<file path="src/rtl/hci_copy_sink_lockstep_if.sv">
// HCI core request/response bundle between an initiator and a target.
// Width parameters must match the lockstep sink's width parameters.
interface hci_core_intf #(
   parameter int DW  = 32,
   parameter int AW  = 32,
   parameter int BW  = DW / 8,
   parameter int UW  = 1,
   parameter int IW  = 1,
   parameter int EW  = 1,
   parameter int EHW = 1
) ();

   logic           req;
   logic           gnt;
   logic [AW-1:0]  add;
   logic           wen;
   logic [DW-1:0]  data;
   logic [BW-1:0]  be;
   logic           r_ready;
   logic [UW-1:0]  user;
   logic [IW-1:0]  id;
   logic [DW-1:0]  r_data;
   logic           r_valid;
   logic [UW-1:0]  r_user;
   logic [IW-1:0]  r_id;
   logic           r_opc;
   logic [EHW-1:0] ereq;
   logic [EHW-1:0] egnt;
   logic [EHW-1:0] r_evalid;
   logic [EHW-1:0] r_eready;
   logic [EW-1:0]  ecc;
   logic [EW-1:0]  r_ecc;

   modport initiator (
      output req, add, wen, data, be, r_ready, user, id, ereq, r_eready, ecc,
      input  gnt, r_data, r_valid, r_user, r_id, r_opc, egnt, r_evalid, r_ecc
   );

   modport target (
      input  req, add, wen, data, be, r_ready, user, id, ereq, r_eready, ecc,
      output gnt, r_data, r_valid, r_user, r_id, r_opc, egnt, r_evalid, r_ecc
   );

   modport master (
      output req, add, wen, data, be, r_ready, user, id, ereq, r_eready, ecc,
      input  gnt, r_data, r_valid, r_user, r_id, r_opc, egnt, r_evalid, r_ecc
   );

   modport slave (
      input  req, add, wen, data, be, r_ready, user, id, ereq, r_eready, ecc,
      output gnt, r_data, r_valid, r_user, r_id, r_opc, egnt, r_evalid, r_ecc
   );

endinterface

</file>
<file path="src/rtl/hci_copy_sink_lockstep.sv">
// Lockstep sink: forwards the main stream, delays main REQ/RSP by DELAY cycles,
// compares against the redundant copy stream and replays delayed responses to it.
module hci_copy_sink_lockstep #(
   parameter int DELAY     = 0,
   parameter int CNT_WIDTH = 8,
   parameter int DW        = 32,
   parameter int AW        = 32,
   parameter int UW        = 1,
   parameter int IW        = 1,
   parameter int EW        = 1,
   parameter int EHW       = 1
) (
   input  logic                 clk_i,
   input  logic                 rst_ni,
   hci_core_intf.target         tcdm_main,
   hci_core_intf.target         tcdm_copy,
   hci_core_intf.initiator      tcdm_out,
   input  logic                 clear_i,
   output logic                 fault_detected_o,
   output logic                 fault_sticky_o,
   output logic [CNT_WIDTH-1:0] fault_count_o
);

   localparam int BW    = DW / 8;
   localparam int REQ_W = 1 + EHW + EHW + EW + AW + 1 + DW + BW + 1 + UW + IW;
   localparam int RSP_W = 1 + DW + 1 + UW + IW + 1 + EHW + EHW + EW;
   localparam int CW    = (DELAY > 0) ? $clog2(DELAY + 1) : 1;
   localparam logic [CW-1:0] LAST_WARM = CW'((DELAY > 0) ? DELAY - 1 : 0);

   typedef enum logic {WARMUP, ACTIVE} state_e;
   localparam state_e RST_STATE = (DELAY == 0) ? ACTIVE : WARMUP;

   logic [REQ_W-1:0] req_main, req_copy, req_dly;
   logic [RSP_W-1:0] rsp_out, rsp_dly;
   state_e           state_q, state_d;
   logic [CW-1:0]    warm_q, warm_d;
   logic             active, mismatch, fault_next;

   assign req_main = {tcdm_main.req, tcdm_main.ereq, tcdm_main.r_eready, tcdm_main.ecc,
                      tcdm_main.add, tcdm_main.wen, tcdm_main.data, tcdm_main.be,
                      tcdm_main.r_ready, tcdm_main.user, tcdm_main.id};
   assign req_copy = {tcdm_copy.req, tcdm_copy.ereq, tcdm_copy.r_eready, tcdm_copy.ecc,
                      tcdm_copy.add, tcdm_copy.wen, tcdm_copy.data, tcdm_copy.be,
                      tcdm_copy.r_ready, tcdm_copy.user, tcdm_copy.id};
   assign rsp_out  = {tcdm_out.gnt, tcdm_out.r_data, tcdm_out.r_valid, tcdm_out.r_user,
                      tcdm_out.r_id, tcdm_out.r_opc, tcdm_out.egnt, tcdm_out.r_evalid,
                      tcdm_out.r_ecc};

   assign {tcdm_out.req, tcdm_out.ereq, tcdm_out.r_eready, tcdm_out.ecc,
           tcdm_out.add, tcdm_out.wen, tcdm_out.data, tcdm_out.be,
           tcdm_out.r_ready, tcdm_out.user, tcdm_out.id} = req_main;
   assign {tcdm_main.gnt, tcdm_main.r_data, tcdm_main.r_valid, tcdm_main.r_user,
           tcdm_main.r_id, tcdm_main.r_opc, tcdm_main.egnt, tcdm_main.r_evalid,
           tcdm_main.r_ecc} = rsp_out;
   assign {tcdm_copy.gnt, tcdm_copy.r_data, tcdm_copy.r_valid, tcdm_copy.r_user,
           tcdm_copy.r_id, tcdm_copy.r_opc, tcdm_copy.egnt, tcdm_copy.r_evalid,
           tcdm_copy.r_ecc} = rsp_dly;

   // Delay lines: free-running shift registers, zero-depth when DELAY is 0
   if (DELAY == 0) begin : g_nodly
      assign req_dly = req_main;
      assign rsp_dly = rsp_out;
   end else begin : g_dly
      logic [REQ_W-1:0] req_sr [DELAY];
      logic [RSP_W-1:0] rsp_sr [DELAY];

      always_ff @(posedge clk_i or negedge rst_ni) begin
         if (!rst_ni) begin
            for (int i = 0; i < DELAY; i++) begin
               req_sr[i] <= '0;
               rsp_sr[i] <= '0;
            end
         end else begin
            req_sr[0] <= req_main;
            rsp_sr[0] <= rsp_out;
            for (int i = 1; i < DELAY; i++) begin
               req_sr[i] <= req_sr[i-1];
               rsp_sr[i] <= rsp_sr[i-1];
            end
         end
      end

      assign req_dly = req_sr[DELAY-1];
      assign rsp_dly = rsp_sr[DELAY-1];
   end

   // Warm-up FSM: compare stays masked until the delay lines hold real traffic
   always_ff @(posedge clk_i or negedge rst_ni) begin
      if (!rst_ni) begin
         state_q <= RST_STATE;
         warm_q  <= '0;
      end else begin
         state_q <= state_d;
         warm_q  <= warm_d;
      end
   end

   always_comb begin
      state_d = state_q;
      warm_d  = warm_q;
      if (state_q == WARMUP) begin
         warm_d = warm_q + 1'b1;
         if (warm_q == LAST_WARM) state_d = ACTIVE;
      end
   end

   always_comb begin
      active = (state_q == ACTIVE);
   end

   assign mismatch   = (req_dly != req_copy);
   assign fault_next = mismatch & active;

   // Fault reporting: a fault in the same cycle as clear_i survives the clear
   always_ff @(posedge clk_i or negedge rst_ni) begin
      if (!rst_ni) begin
         fault_detected_o <= 1'b0;
         fault_sticky_o   <= 1'b0;
         fault_count_o    <= '0;
      end else begin
         fault_detected_o <= fault_next;
         fault_sticky_o   <= fault_next | (fault_sticky_o & ~clear_i);
         if (clear_i) begin
            fault_count_o <= fault_next ? CNT_WIDTH'(1) : '0;
         end else if (fault_next && (fault_count_o != '1)) begin
            fault_count_o <= fault_count_o + 1'b1;
         end
      end
   end

endmodule

</file>
<file path="src/flat_wrapper.sv">
// flat-port wrapper written by rule: the top's interface ports become plain ports
module hci_copy_sink_lockstep_flat 
#(
   parameter int DELAY     = 0,
   parameter int CNT_WIDTH = 8,
   parameter int DW        = 32,
   parameter int AW        = 32,
   parameter int UW        = 1,
   parameter int IW        = 1,
   parameter int EW        = 1,
   parameter int EHW       = 1
)
  (clk_i, rst_ni, clear_i, fault_detected_o, fault_sticky_o, fault_count_o, tcdm_main_req, tcdm_main_add, tcdm_main_wen, tcdm_main_data, tcdm_main_be, tcdm_main_r_ready, tcdm_main_user, tcdm_main_id, tcdm_main_ereq, tcdm_main_r_eready, tcdm_main_ecc, tcdm_main_gnt, tcdm_main_r_data, tcdm_main_r_valid, tcdm_main_r_user, tcdm_main_r_id, tcdm_main_r_opc, tcdm_main_egnt, tcdm_main_r_evalid, tcdm_main_r_ecc, tcdm_copy_req, tcdm_copy_add, tcdm_copy_wen, tcdm_copy_data, tcdm_copy_be, tcdm_copy_r_ready, tcdm_copy_user, tcdm_copy_id, tcdm_copy_ereq, tcdm_copy_r_eready, tcdm_copy_ecc, tcdm_copy_gnt, tcdm_copy_r_data, tcdm_copy_r_valid, tcdm_copy_r_user, tcdm_copy_r_id, tcdm_copy_r_opc, tcdm_copy_egnt, tcdm_copy_r_evalid, tcdm_copy_r_ecc, tcdm_out_req, tcdm_out_add, tcdm_out_wen, tcdm_out_data, tcdm_out_be, tcdm_out_r_ready, tcdm_out_user, tcdm_out_id, tcdm_out_ereq, tcdm_out_r_eready, tcdm_out_ecc, tcdm_out_gnt, tcdm_out_r_data, tcdm_out_r_valid, tcdm_out_r_user, tcdm_out_r_id, tcdm_out_r_opc, tcdm_out_egnt, tcdm_out_r_evalid, tcdm_out_r_ecc);
  hci_core_intf #(.DW(DW), .AW(AW), .UW(UW), .IW(IW), .EW(EW), .EHW(EHW)) tcdm_main_i ();
  hci_core_intf #(.DW(DW), .AW(AW), .UW(UW), .IW(IW), .EW(EW), .EHW(EHW)) tcdm_copy_i ();
  hci_core_intf #(.DW(DW), .AW(AW), .UW(UW), .IW(IW), .EW(EW), .EHW(EHW)) tcdm_out_i ();
  input  logic clk_i;
  input  logic rst_ni;
  input  logic clear_i;
  output logic fault_detected_o;
  output logic fault_sticky_o;
  output logic [CNT_WIDTH-1:0] fault_count_o;
  input wire logic [$bits(tcdm_main_i.req)-1:0] tcdm_main_req;
  input wire logic [$bits(tcdm_main_i.add)-1:0] tcdm_main_add;
  input wire logic [$bits(tcdm_main_i.wen)-1:0] tcdm_main_wen;
  input wire logic [$bits(tcdm_main_i.data)-1:0] tcdm_main_data;
  input wire logic [$bits(tcdm_main_i.be)-1:0] tcdm_main_be;
  input wire logic [$bits(tcdm_main_i.r_ready)-1:0] tcdm_main_r_ready;
  input wire logic [$bits(tcdm_main_i.user)-1:0] tcdm_main_user;
  input wire logic [$bits(tcdm_main_i.id)-1:0] tcdm_main_id;
  input wire logic [$bits(tcdm_main_i.ereq)-1:0] tcdm_main_ereq;
  input wire logic [$bits(tcdm_main_i.r_eready)-1:0] tcdm_main_r_eready;
  input wire logic [$bits(tcdm_main_i.ecc)-1:0] tcdm_main_ecc;
  output wire logic [$bits(tcdm_main_i.gnt)-1:0] tcdm_main_gnt;
  output wire logic [$bits(tcdm_main_i.r_data)-1:0] tcdm_main_r_data;
  output wire logic [$bits(tcdm_main_i.r_valid)-1:0] tcdm_main_r_valid;
  output wire logic [$bits(tcdm_main_i.r_user)-1:0] tcdm_main_r_user;
  output wire logic [$bits(tcdm_main_i.r_id)-1:0] tcdm_main_r_id;
  output wire logic [$bits(tcdm_main_i.r_opc)-1:0] tcdm_main_r_opc;
  output wire logic [$bits(tcdm_main_i.egnt)-1:0] tcdm_main_egnt;
  output wire logic [$bits(tcdm_main_i.r_evalid)-1:0] tcdm_main_r_evalid;
  output wire logic [$bits(tcdm_main_i.r_ecc)-1:0] tcdm_main_r_ecc;
  input wire logic [$bits(tcdm_copy_i.req)-1:0] tcdm_copy_req;
  input wire logic [$bits(tcdm_copy_i.add)-1:0] tcdm_copy_add;
  input wire logic [$bits(tcdm_copy_i.wen)-1:0] tcdm_copy_wen;
  input wire logic [$bits(tcdm_copy_i.data)-1:0] tcdm_copy_data;
  input wire logic [$bits(tcdm_copy_i.be)-1:0] tcdm_copy_be;
  input wire logic [$bits(tcdm_copy_i.r_ready)-1:0] tcdm_copy_r_ready;
  input wire logic [$bits(tcdm_copy_i.user)-1:0] tcdm_copy_user;
  input wire logic [$bits(tcdm_copy_i.id)-1:0] tcdm_copy_id;
  input wire logic [$bits(tcdm_copy_i.ereq)-1:0] tcdm_copy_ereq;
  input wire logic [$bits(tcdm_copy_i.r_eready)-1:0] tcdm_copy_r_eready;
  input wire logic [$bits(tcdm_copy_i.ecc)-1:0] tcdm_copy_ecc;
  output wire logic [$bits(tcdm_copy_i.gnt)-1:0] tcdm_copy_gnt;
  output wire logic [$bits(tcdm_copy_i.r_data)-1:0] tcdm_copy_r_data;
  output wire logic [$bits(tcdm_copy_i.r_valid)-1:0] tcdm_copy_r_valid;
  output wire logic [$bits(tcdm_copy_i.r_user)-1:0] tcdm_copy_r_user;
  output wire logic [$bits(tcdm_copy_i.r_id)-1:0] tcdm_copy_r_id;
  output wire logic [$bits(tcdm_copy_i.r_opc)-1:0] tcdm_copy_r_opc;
  output wire logic [$bits(tcdm_copy_i.egnt)-1:0] tcdm_copy_egnt;
  output wire logic [$bits(tcdm_copy_i.r_evalid)-1:0] tcdm_copy_r_evalid;
  output wire logic [$bits(tcdm_copy_i.r_ecc)-1:0] tcdm_copy_r_ecc;
  output wire logic [$bits(tcdm_out_i.req)-1:0] tcdm_out_req;
  output wire logic [$bits(tcdm_out_i.add)-1:0] tcdm_out_add;
  output wire logic [$bits(tcdm_out_i.wen)-1:0] tcdm_out_wen;
  output wire logic [$bits(tcdm_out_i.data)-1:0] tcdm_out_data;
  output wire logic [$bits(tcdm_out_i.be)-1:0] tcdm_out_be;
  output wire logic [$bits(tcdm_out_i.r_ready)-1:0] tcdm_out_r_ready;
  output wire logic [$bits(tcdm_out_i.user)-1:0] tcdm_out_user;
  output wire logic [$bits(tcdm_out_i.id)-1:0] tcdm_out_id;
  output wire logic [$bits(tcdm_out_i.ereq)-1:0] tcdm_out_ereq;
  output wire logic [$bits(tcdm_out_i.r_eready)-1:0] tcdm_out_r_eready;
  output wire logic [$bits(tcdm_out_i.ecc)-1:0] tcdm_out_ecc;
  input wire logic [$bits(tcdm_out_i.gnt)-1:0] tcdm_out_gnt;
  input wire logic [$bits(tcdm_out_i.r_data)-1:0] tcdm_out_r_data;
  input wire logic [$bits(tcdm_out_i.r_valid)-1:0] tcdm_out_r_valid;
  input wire logic [$bits(tcdm_out_i.r_user)-1:0] tcdm_out_r_user;
  input wire logic [$bits(tcdm_out_i.r_id)-1:0] tcdm_out_r_id;
  input wire logic [$bits(tcdm_out_i.r_opc)-1:0] tcdm_out_r_opc;
  input wire logic [$bits(tcdm_out_i.egnt)-1:0] tcdm_out_egnt;
  input wire logic [$bits(tcdm_out_i.r_evalid)-1:0] tcdm_out_r_evalid;
  input wire logic [$bits(tcdm_out_i.r_ecc)-1:0] tcdm_out_r_ecc;
  assign tcdm_main_i.req = tcdm_main_req;
  assign tcdm_main_i.add = tcdm_main_add;
  assign tcdm_main_i.wen = tcdm_main_wen;
  assign tcdm_main_i.data = tcdm_main_data;
  assign tcdm_main_i.be = tcdm_main_be;
  assign tcdm_main_i.r_ready = tcdm_main_r_ready;
  assign tcdm_main_i.user = tcdm_main_user;
  assign tcdm_main_i.id = tcdm_main_id;
  assign tcdm_main_i.ereq = tcdm_main_ereq;
  assign tcdm_main_i.r_eready = tcdm_main_r_eready;
  assign tcdm_main_i.ecc = tcdm_main_ecc;
  assign tcdm_main_gnt = tcdm_main_i.gnt;
  assign tcdm_main_r_data = tcdm_main_i.r_data;
  assign tcdm_main_r_valid = tcdm_main_i.r_valid;
  assign tcdm_main_r_user = tcdm_main_i.r_user;
  assign tcdm_main_r_id = tcdm_main_i.r_id;
  assign tcdm_main_r_opc = tcdm_main_i.r_opc;
  assign tcdm_main_egnt = tcdm_main_i.egnt;
  assign tcdm_main_r_evalid = tcdm_main_i.r_evalid;
  assign tcdm_main_r_ecc = tcdm_main_i.r_ecc;
  assign tcdm_copy_i.req = tcdm_copy_req;
  assign tcdm_copy_i.add = tcdm_copy_add;
  assign tcdm_copy_i.wen = tcdm_copy_wen;
  assign tcdm_copy_i.data = tcdm_copy_data;
  assign tcdm_copy_i.be = tcdm_copy_be;
  assign tcdm_copy_i.r_ready = tcdm_copy_r_ready;
  assign tcdm_copy_i.user = tcdm_copy_user;
  assign tcdm_copy_i.id = tcdm_copy_id;
  assign tcdm_copy_i.ereq = tcdm_copy_ereq;
  assign tcdm_copy_i.r_eready = tcdm_copy_r_eready;
  assign tcdm_copy_i.ecc = tcdm_copy_ecc;
  assign tcdm_copy_gnt = tcdm_copy_i.gnt;
  assign tcdm_copy_r_data = tcdm_copy_i.r_data;
  assign tcdm_copy_r_valid = tcdm_copy_i.r_valid;
  assign tcdm_copy_r_user = tcdm_copy_i.r_user;
  assign tcdm_copy_r_id = tcdm_copy_i.r_id;
  assign tcdm_copy_r_opc = tcdm_copy_i.r_opc;
  assign tcdm_copy_egnt = tcdm_copy_i.egnt;
  assign tcdm_copy_r_evalid = tcdm_copy_i.r_evalid;
  assign tcdm_copy_r_ecc = tcdm_copy_i.r_ecc;
  assign tcdm_out_req = tcdm_out_i.req;
  assign tcdm_out_add = tcdm_out_i.add;
  assign tcdm_out_wen = tcdm_out_i.wen;
  assign tcdm_out_data = tcdm_out_i.data;
  assign tcdm_out_be = tcdm_out_i.be;
  assign tcdm_out_r_ready = tcdm_out_i.r_ready;
  assign tcdm_out_user = tcdm_out_i.user;
  assign tcdm_out_id = tcdm_out_i.id;
  assign tcdm_out_ereq = tcdm_out_i.ereq;
  assign tcdm_out_r_eready = tcdm_out_i.r_eready;
  assign tcdm_out_ecc = tcdm_out_i.ecc;
  assign tcdm_out_i.gnt = tcdm_out_gnt;
  assign tcdm_out_i.r_data = tcdm_out_r_data;
  assign tcdm_out_i.r_valid = tcdm_out_r_valid;
  assign tcdm_out_i.r_user = tcdm_out_r_user;
  assign tcdm_out_i.r_id = tcdm_out_r_id;
  assign tcdm_out_i.r_opc = tcdm_out_r_opc;
  assign tcdm_out_i.egnt = tcdm_out_egnt;
  assign tcdm_out_i.r_evalid = tcdm_out_r_evalid;
  assign tcdm_out_i.r_ecc = tcdm_out_r_ecc;
  hci_copy_sink_lockstep #(.DELAY(DELAY), .CNT_WIDTH(CNT_WIDTH), .DW(DW), .AW(AW), .UW(UW), .IW(IW), .EW(EW), .EHW(EHW)) u_core (.clk_i(clk_i), .rst_ni(rst_ni), .tcdm_main(tcdm_main_i), .tcdm_copy(tcdm_copy_i), .tcdm_out(tcdm_out_i), .clear_i(clear_i), .fault_detected_o(fault_detected_o), .fault_sticky_o(fault_sticky_o), .fault_count_o(fault_count_o));
endmodule
</file>
<file path="config.mk">
export PLATFORM = asap7
export DESIGN_NAME = hci_copy_sink_lockstep_flat
export DESIGN_NICKNAME = d
export VERILOG_FILES = /design/src/rtl/hci_copy_sink_lockstep_if.sv /design/src/rtl/hci_copy_sink_lockstep.sv /design/src/flat_wrapper.sv
export SDC_FILE = /design/constraint.sdc
export NUM_CORES = 1
export LEC_CHECK = 0
export ABC_AREA = 1
export BUFFER_PORTS_ARGS = -buffer_cell BUFx4_ASAP7_75t_R
export CORE_ASPECT_RATIO = 2
export CORE_MARGIN = 1
export CORE_UTILIZATION = 44
export CORNER = TC
export DETAILED_ROUTE_END_ITERATION = 12
export HOLD_SLACK_MARGIN = 8.0
export PLACE_DENSITY_LB_ADDON = 0.2
export SYNTH_ARGS = -nofsm -noshare
export SYNTH_HDL_FRONTEND = slang
export SYNTH_SLANG_ARGS = --single-unit
</file>
<file path="constraint.sdc">
# times in ps, capacitances in fF
create_clock -name clk_i -period 485 [get_ports clk_i]
set_input_delay 72.75 -clock clk_i [delete_from_list [all_inputs] [get_ports clk_i]]
set_output_delay 72.75 -clock clk_i [all_outputs]
set_load 0.5 [all_outputs]
</file>
==> summary.md, run 1 <==
| Metric | Value |
|---|---|
| Startpoint types | register |
| Clock slew at reported path FFs | 18 ps |
| Final ANT Viol Nets | 0 |
| # Post-CTS Setup Buffers | 0 |
| Routed wire per std cell | 2.06 um |
| Combinational Power Share | 72.6% |
| IO Count | 361 |
| Post-Place Setup Slack | 144 ps |
| Gr usage total | 10.4% |
| Clk network pwr share | 15.4% |
| DRT iter0 DRCs | 36 |
| Area growth syn-to-layout | 33.4% |
| Die ar. | 168 um^2 |
| Top cell type's share of synthesized area | 21.9% |
| Mapped Cells | 490 |
| Routed via count | 3795 |
| Clock buffer depth | 2 |
| Final setup vio count | 0 |
| H-tree levels | 1 |
| FP Rows | 56 |
| Final Net Count | 785 |
| Worst Tran Pin Value | 81.3 ps |
| Final setup margin | 153 ps |
| Max-cap viol count | 0 |
| Sequential power share | 12.0% |
| Switch Pwr | 0.0000645 W |
| Status | complete, no violations |
| GRT overflow | 0 |
| CP Capture Type | register |
| Slew Viols, Final | 0 |
| Sequential fraction of the synthesis area | 8.77% |
| Area occupied by multi-input gates | 34.5 um^2 |
| Pre-antenna DRT Iters | 4 |
| Ys async rst share | 100% |
| Number of global-route vias before repair | 4249 |
| Post-CTS Hold Fix Bufs | 0 |
| Yosys reg bits | 12 |
| Worst Hold Class | input port to asynchronous set/reset pin |
| Leak pwr | 57.7 nW |
| Final Skew | 2.24 ps |
| Core ar. | 115 um^2 |
| Slew HR | 74.6% |
| PostCTS Resize Cnt | 0 |
| Total wire length | 1440 um |
| Setup TNS Final | 0 ps |
| Fillers | 664 |
| Vias per cell | 5.41 |
| RSZ-0062 raised after global routing | false |
| CP max FO | 7 |
| Worst Path Arrival | 364 ps |
| Mean Syn Cell Area | 0.106 um^2 |
| PnR Total Power | 0.000185 W |
| Final worst-path cycle share | 68.5% |
| Global-route wire length before repair | 2120 um |
| Top FF cell, synth | DFFASRHQNx1 |
| Antenna diode count | 0 |
| # port buffers | 240 |
| Fin crit period | 332 ps |
| Switch share | 34.8% |
| Initial Utilization | 45.1% |
| Largest net degree at the start of global routing | 13 |
| Top cells by area, synth | BUFx2, NAND2x1, XOR2x2 |
| Syn Std Cell Area | 51.9 um^2 |
| Unique masters post-synth | 26 |
| Fmax | 3.01 GHz |
| Fraction of layout cells with a size suffix above 1 | 56.5% |
| Num CTS Buffers | 3 |
| Worst endpoint required time | 517 ps |
| Yosys top cell by area | BUFx2 |
| Internal cell power | 0.000121 W |
| Ys Warns | 1 |
| Die height | 17.4 um |
| WS Path Type | register to register |
| Clock latency on the worst-skew pair | 49 ps |
| Power per cell area | 2680 mW/mm^2 |
| TritonCTS clock tree | done |
| Register area | 4.55 um^2 |
| Final Hold Viols | 0 |
| Die width | 9.68 um |
| Maximum vdd ir drop | 0.552 mV |
| Core Util, Final | 60.1% |
| DRC Markers | 0 |
| GPL Wtd Cong | 0.625 |
| Root Driver | BUFx4 |
| Dpl hpwl | 1410 um |
| Sink Count | 12 |
==> layer usage <==
metal / wire, um / vias up / global-route usage [%]
M3: 634 / 329 / 20.1
M2: 327 / 1734 / 14.0
M5: 224 / 9 / 8.72
M4: 254 / 247 / 8.56
M1: - / 1476 / -
M7: 0 / - / 0
M6: 4 / 0 / 0.281
==> power by group through the flow <==
stage	Combinational, W	Clock (W)	Sequential, W
2_1_floorplan	0.0000873	0	0.0000226
3_3_place_gp	0.000135	0	0.0000227
3_5_place_dp	0.000136	0	0.0000227
4_1_cts	0.000136	0.0000282	0.0000222
5_1_grt	0.000140	0.0000295	0.0000222
6_report	0.000135	0.0000285	0.0000222
==> synthesized netlist by cell type (2+ instances only) <==
cell	n
AO21x1	3
AOI22x1	7
XOR2x1	18
INVx1	28
NOR2x1	66
XNOR2x2	36
AND2x2	6
OAI21x1	3
AOI21x1	2
OA21x2	2
DFFASRHQNx1	12
INVx2	2
NOR3x1	7
AND3x1	6
NAND3x1	4
XOR2x2	39
BUFx2	156
XNOR2x1	5
NAND2x1	81
==> worst max-delay path, cell delays in order (launching register included) <==
cell and delay (ps):
DFFASRHQNx1 81, NOR2x2 20, NAND2x1 18, OR3x1 40, NOR2x1 26, AND3x1 37, INVx1 14, AOI21x1 41
NAND2x1 20, NAND2x1 15
==> state kept, by name, summed over array words and instances, names as in the netlist <==
name	flops
u_core.fault_count_o	8
u_core.active	1
u_core.fault_detected_o	1
u_core.fault_sticky_o	1
u_core.warm_q	1
==> final timing paths <==
| path | from | to | slack, ps | cells after the start |
|---|---|---|---|---|
| setup / recovery | u_core.fault_count_o[0] | u_core.fault_count_o[4] | 153 | 9 |
| hold / removal | rst_ni | u_core.fault_count_o[3] | 22 | 1 |
| setup reg to reg | u_core.fault_count_o[0] | u_core.fault_count_o[4] | 153 | 9 |
| hold reg to reg | u_core.fault_sticky_o | u_core.fault_sticky_o | 68 | 2 |
| max in group asynchronous | rst_ni | u_core.active | 433 | 1 |
| min in group clk_i | u_core.fault_sticky_o | u_core.fault_sticky_o | 68 | 2 |
==> layout make-up <==
| type | count | share of cell area, % |
|---|---|---|
| multi-input combinational | 290 | 49.8 |
| timing repair buffer | 240 | 35.4 |
| sequential | 12 | 6.57 |
| tap | 112 | 4.72 |
| inverter | 31 | 2.04 |
| tie | 12 | 0.758 |
| clock buffer | 4 | 0.695 |
==> logic make-up (layout without fill, tap and decap cells) <==
family          Yosys count  after routing  synth area share [%]
compound gates           17             17                  3.99
xor+xnor                 98             98                  30.9
simple gates            175            175                  31.6
other cells               1             12                0.0843
buf+inv                 187            275                  24.6
flops                    12             12                  8.77
==> placed cells by master (no fill, tap or decap), types with 2 or more instances in the layout <==
| cell | instances |
|---|---|
| BUFx4 | 243 |
| NAND2x1 | 81 |
| NOR2x1 | 66 |
| XOR2x2 | 39 |
| XNOR2x2 | 36 |
| INVx1 | 28 |
| XOR2x1 | 18 |
| DFFASRHQNx1 | 12 |
| TIEHIx1 | 12 |
| NOR3x1 | 7 |
| AOI22x1 | 7 |
| AND3x1 | 6 |
| AND2x2 | 6 |
| XNOR2x1 | 5 |
| NAND3x1 | 4 |
| AO21x1 | 3 |
| OAI21x1 | 3 |
| INVx2 | 2 |
| AOI21x1 | 2 |
| OA21x2 | 2 |
==> through the flow <==
stage | std cells | cell area [um^2] | hold WS (ps)
6_report | 701 | 69.2 | 22.1
5_1_grt | 701 | 69.2 | 22.5
4_1_cts | 701 | 69.2 | 24.0
3_5_place_dp | 697 | 68.8 | 69.3
3_3_place_gp | 697 | 68.8 | 68.6
2_1_floorplan | 501 | 52.4 | 46.1
(Power assumes the default switching activity.)
==> run 2: changes to the inputs <==
--- a/config.mk
+++ b/config.mk
@@ -9,7 +9,7 @@
 export BUFFER_PORTS_ARGS = -buffer_cell BUFx4_ASAP7_75t_R
 export CORE_ASPECT_RATIO = 2
 export CORE_MARGIN = 1
-export CORE_UTILIZATION = 44
+export CORE_UTILIZATION = 41
 export CORNER = TC
 export DETAILED_ROUTE_END_ITERATION = 12
 export HOLD_SLACK_MARGIN = 8.0
==> constraint.sdc (replaced) <==
# times in ps, capacitances in fF
create_clock -name clk_i -period 330 [get_ports clk_i]
set_input_delay 49.5 -clock clk_i [delete_from_list [all_inputs] [get_ports clk_i]]
set_output_delay 49.5 -clock clk_i [all_outputs]
set_load 0.5 [all_outputs]
==> summary.md, run 2 (synthesis gave the netlist of run 1 again) <==
| Metric | Value |
|---|---|
| Status | complete, no violations |
| Clock slew at reported path FFs | 18 ps |
| RR Startpoint | u_core.fault_count_o[1] |
| Fraction of layout cells with a size suffix above 1 | 56.8% |
| Num CTS Buffers | 3 |
| Global-route wire length before repair | 2210 um |
| TritonCTS clock tree | done |
| Final Skew | 2.41 ps |
| Worst Hold Class | input port to asynchronous set/reset pin |
| Core Util, Final | 56.4% |
| Core ar. | 123 um^2 |
| RSZ-0062 raised after global routing | false |
| Fmax | 3.23 GHz |
| Fin crit period | 310 ps |
| Routed wire per std cell | 2.10 um |
| Initial Utilization | 42.0% |
| DRC Markers | 0 |
| Commonest non-fill, non-tap cell in the layout | BUFx4 |
| Root Driver | BUFx4 |
| Largest reg by FF count | u_core.fault_count_o |
| Final Hold Viols | 0 |
| CP endpoint | u_core.fault_count_o[0] |
| Power per cell area | 3910 mW/mm^2 |
| Area growth syn-to-layout | 34.3% |
| GPL Wtd Cong | 0.575 |
| FP Rows | 58 |
| Total wire length | 1490 um |
| Worst Tran Pin Value | 80.6 ps |
| Dpl hpwl | 1460 um |
| Commonest non-fill, non-tap cells in the layout | BUFx4, NAND2x1, NOR2x1 |
| DRT iter0 DRCs | 13 |
| GRT overflow | 0 |
| PostCTS Resize Cnt | 0 |
| Antenna diode count | 0 |
| Vias per cell | 5.33 |
| WS Path Type | register to register |
| Max FFs per register | 8 |
| Gr usage total | 10.0% |
| Clock buffer depth | 2 |
| Worst Reg-to-Reg Cells | 9 |
| Die ar. | 178 um^2 |
| Final ANT Viol Nets | 0 |
| Final instance area | 69.7 um^2 |
| Slew Viols, Final | 0 |
| Clock latency on the worst-skew pair | 49 ps |
| Slew HR | 74.8% |
| Largest net degree at the start of global routing | 13 |
| Placed Area | 69.1 um^2 |
| FF-to-FF setup slack | 20 ps |
| Routed via count | 3777 |
| R2R Path End | u_core.fault_count_o[0] |
| Final worst-path cycle share | 93.9% |
| # Post-CTS Setup Buffers | 0 |
| Worst setup startpoint | u_core.fault_count_o[1] |
| IO Count | 361 |
| CP Capture Type | register |
| Die height | 17.9 um |
| Final setup vio count | 0 |
| CP max FO | 7 |
| Number of global-route vias before repair | 4340 |
| Worst endpoint required time | 362 ps |
| Maximum vdd ir drop | 0.842 mV |
| Fin cells | 709 |
| Setup TNS Final | 0 ps |
| Die width | 9.95 um |
| Max-cap viol count | 0 |
| Startpoint types | register |
| Pre-antenna DRT Iters | 4 |
| Fillers | 690 |
| Inst Count DP | 704 |
| Final Net Count | 789 |
| # port buffers | 240 |
| Worst Path Arrival | 342 ps |
| Leak pwr | 58.2 nW |
| Sink Count | 12 |
| H-tree levels | 1 |
[run 2: what timing repair did]
action                                 in CTS  in global routing
hold buffers                                1                  0
setup endpoints to repair                   0                  0
endpoints found under the hold margin      12                  0
[run 2: worst max-delay path: stages, from the launching register on]
cell	delay, ps
DFFASRHQNx1	76
NOR2x2	19
NAND2x1	17
OR3x1	40
NOR2x1	20
AND3x1	31
INVx1	12
AOI21x1	40
NAND2x1	19
NAND2x1	17
[run 2: layer usage]
metal / up-vias / track usage [%] / wire, um
M3: 296 / 19.6 / 659
M2: 1719 / 13.4 / 341
M7: - / 0.540 / 9
M1: 1485 / - / -
M5: 40 / 7.98 / 223
M6: 6 / 1.15 / 16
M4: 231 / 7.85 / 243
[run 2: worst min path at each step]
stage / from / end / slack [ps] / cells past startpoint
after floorplan: rst_ni / u_core.active / 23 / 0
after global placement: rst_ni / u_core.fault_count_o[5] / 54 / 1
after CTS: rst_ni / u_core.fault_count_o[6] / 16 / 2
after detailed placement: rst_ni / u_core.fault_count_o[2] / 55 / 1
after global routing: rst_ni / u_core.fault_count_o[6] / 16 / 2
final: rst_ni / u_core.fault_count_o[6] / 16 / 2
[run 2: layout make-up]
type / count / area [um^2] / share of cell area [%]
timing repair buffer: 244 / 24.8 / 35.6
tie: 12 / 0.525 / 0.753
clock buffer: 4 / 0.481 / 0.690
sequential: 12 / 4.55 / 6.53
tap: 116 / 3.38 / 4.85
inverter: 31 / 1.41 / 2.03
multi-input combinational: 290 / 34.5 / 49.5
[run 2: where the power goes]
| group | switching, W | internal (W) |
|---|---|---|
| Sequential | 0.00000126 | 0.0000311 |
| Combinational | 0.0000784 | 0.000120 |
| Clock | 0.0000151 | 0.0000264 |
[run 2: per-stage QoR]
stage | setup slack [ps] | total power, W | hold slack (ps)
6_report | 20.0 | 0.000273 | 16.3
5_1_grt | 11.2 | 0.000283 | 16.0
4_1_cts | 22.2 | 0.000275 | 16.5
3_5_place_dp | 13.8 | 0.000233 | 54.9
3_3_place_gp | 17.6 | 0.000232 | 54.4
2_1_floorplan | 29.2 | 0.000162 | 22.8
==> run 3: changes to the inputs <==
--- a/config.mk
+++ b/config.mk
@@ -14,6 +14,7 @@
 export DETAILED_ROUTE_END_ITERATION = 12
 export HOLD_SLACK_MARGIN = 8.0
 export PLACE_DENSITY_LB_ADDON = 0.2
+export RECOVER_POWER = 50
 export SYNTH_ARGS = -nofsm -noshare
 export SYNTH_HDL_FRONTEND = slang
 export SYNTH_SLANG_ARGS = --single-unit
==> constraint.sdc (replaced) <==
# times in ps, capacitances in fF
create_clock -name clk_i -period 330 [get_ports clk_i]
set_input_delay 82.5 -clock clk_i [delete_from_list [all_inputs] [get_ports clk_i]]
set_output_delay 82.5 -clock clk_i [all_outputs]
set_load 0.5 [all_outputs]
==> summary.md, run 3 (synthesis gave the netlist of run 1 again) <==
| Metric | Value |
|---|---|
| PostCTS Resize Cnt | 0 |
| Initial Utilization | 42.0% |
| Root Driver | BUFx4 |
| WS Path Type | register to register |
| # port buffers | 240 |
| Clock slew at reported path FFs | 17 ps |
| GRT overflow | 0 |
| M2 Wirelength | 345 um |
| Power per cell area | 3900 mW/mm^2 |
| M4 wire length | 244 um |
| Routed wire per std cell | 2.03 um |
| Final Net Count | 825 |
| Slowest CP cell | DFFASRHQNx1 |
| Gr usage total | 10.2% |
| Commonest non-fill, non-tap cell in the layout | BUFx4 |
| Area growth syn-to-layout | 40.6% |
| Total wire length | 1510 um |
| IO Count | 361 |
| Max FFs per register | 8 |
| DRT iter0 DRCs | 19 |
| Die ar. | 178 um^2 |
| Clock buffer depth | 2 |
| H-tree levels | 1 |
| Max-cap viol count | 0 |
| Final ANT Viol Nets | 0 |
| Die width | 9.95 um |
| Fmax | 3.22 GHz |
| Global-route wire length before repair | 2250 um |
| Dpl hpwl | 1480 um |
| Sink Count | 12 |
| Routed length on M3 | 667 um |
| Final instance area | 72.9 um^2 |
| Most used cell, CP | NAND2x1 |
| Status | complete, no violations |
| FP Rows | 58 |
| Largest net degree at the start of global routing | 13 |
| Worst Tran Pin Value | 80.0 ps |
| TritonCTS clock tree | done |
| CP max FO | 7 |
| Startpoint types | register |
| Number of global-route vias before repair | 4446 |
| Inst Count DP | 740 |
| Commonest non-fill, non-tap cells in the layout | BUFx4, NAND2x1, NOR2x1 |
| Final Hold Viols | 0 |
| Slew Viols, Final | 0 |
| Worst Path Arrival | 342 ps |
| DRC Markers | 0 |
| Worst endpoint required time | 362 ps |
| Critical path cell sequence | NOR2x2, NAND2x1, OR3x1, NOR2x1, AND3x1, INVx1, AOI21x1, BUFx6f, NAND2x1, NAND2x1 |
| Fin crit period | 310 ps |
| Pre-antenna DRT Iters | 2 |
| CP Capture Type | register |
| Final Skew | 1.94 ps |
| Die height | 17.9 um |
| Slew HR | 75.0% |
| Routed via count | 3916 |
| Worst Hold Class | input port to asynchronous set/reset pin |
| Final setup vio count | 0 |
| Placed Area | 72.3 um^2 |
| Clock latency on the worst-skew pair | 49 ps |
| Largest reg by FF count | u_core.fault_count_o |
| Final worst-path cycle share | 94.0% |
| Maximum vdd ir drop | 0.783 mV |
| RSZ-0062 raised after global routing | false |
| Vias per cell | 5.26 |
| Crit path largest cell delay | 78 ps |
| GPL Wtd Cong | 0.576 |
| Core ar. | 123 um^2 |
| Antenna diode count | 0 |
| Fraction of layout cells with a size suffix above 1 | 59.3% |
| Fin cells | 745 |
| Leak pwr | 62.5 nW |
| Num CTS Buffers | 3 |
-- run 3: cell type report --
type / instances / area, um^2
clock buffer: 4 / 0.481
fill: 740 / 50.5
inverter: 31 / 1.41
multi-input combinational: 290 / 34.5
sequential: 12 / 4.55
tap: 116 / 3.38
tie: 12 / 0.525
timing repair buffer: 280 / 28.1
-- run 3: through the flow --
step / worst slack, ps / power [W] / hold slack (ps) / util [%] / setup TNS [ps]
2_1_floorplan: 29.2 / 0.000162 / 55.8 / - / 0
5_1_grt: 8.83 / 0.000295 / 35.0 / 59.1 / 0
3_5_place_dp: -10.6 / 0.000246 / 70.0 / 58.6 / -49.7
3_3_place_gp: -6.42 / 0.000246 / 68.8 / 58.6 / -25.3
4_1_cts: 7.20 / 0.000287 / 34.2 / 59.0 / 0
6_report: 19.8 / 0.000285 / 33.5 / 59.1 / 0
-- run 3: worst paths after layout --
check	startpoint	slack, ps	endpoint	depth (start not counted)
worst max-delay path	u_core.fault_count_o[1]	20	u_core.fault_count_o[3]	10
max in group asynchronous	rst_ni	258	u_core.active	1
worst max register to register	u_core.fault_count_o[1]	20	u_core.fault_count_o[3]	10
worst min register to register	u_core.fault_sticky_o	69	u_core.fault_sticky_o	2
min in group clk_i	u_core.fault_sticky_o	69	u_core.fault_sticky_o	2
worst min-delay path	rst_ni	34	u_core.fault_count_o[3]	1
-- run 3: repair_timing --
item	CTS	global route
setup buffers	0	1
endpoints found under the setup margin	0	7
hold buffers	0	0
-- run 3: report_power, final --
part / switching (W) / total, W / internal [W]
clock: 0.0000146 / 0.0000410 / 0.0000264
sequential: 0.00000129 / 0.0000324 / 0.0000311
combinational: 0.0000809 / 0.000211 / 0.000130
total: 0.0000968 / 0.000285 / 0.000188
-- run 3: worst max-delay path, delay by kind of cell (launching register included) --
kind,cells,cell delay (ps)
DFF,1,78
and+or+nand+nor,7,162
AOI/OAI and AO/OA,1,15
buffers and inverters,2,35
-- run 3: layer usage --
layer	track usage, %	vias to the layer above	share of wire, %
M1	-	1560	-
M2	13.5	1782	23
M3	20.2	290	44
M4	8.06	236	16
M5	8.05	42	15
M6	1.15	6	1.1
M7	0.540	-	0.60
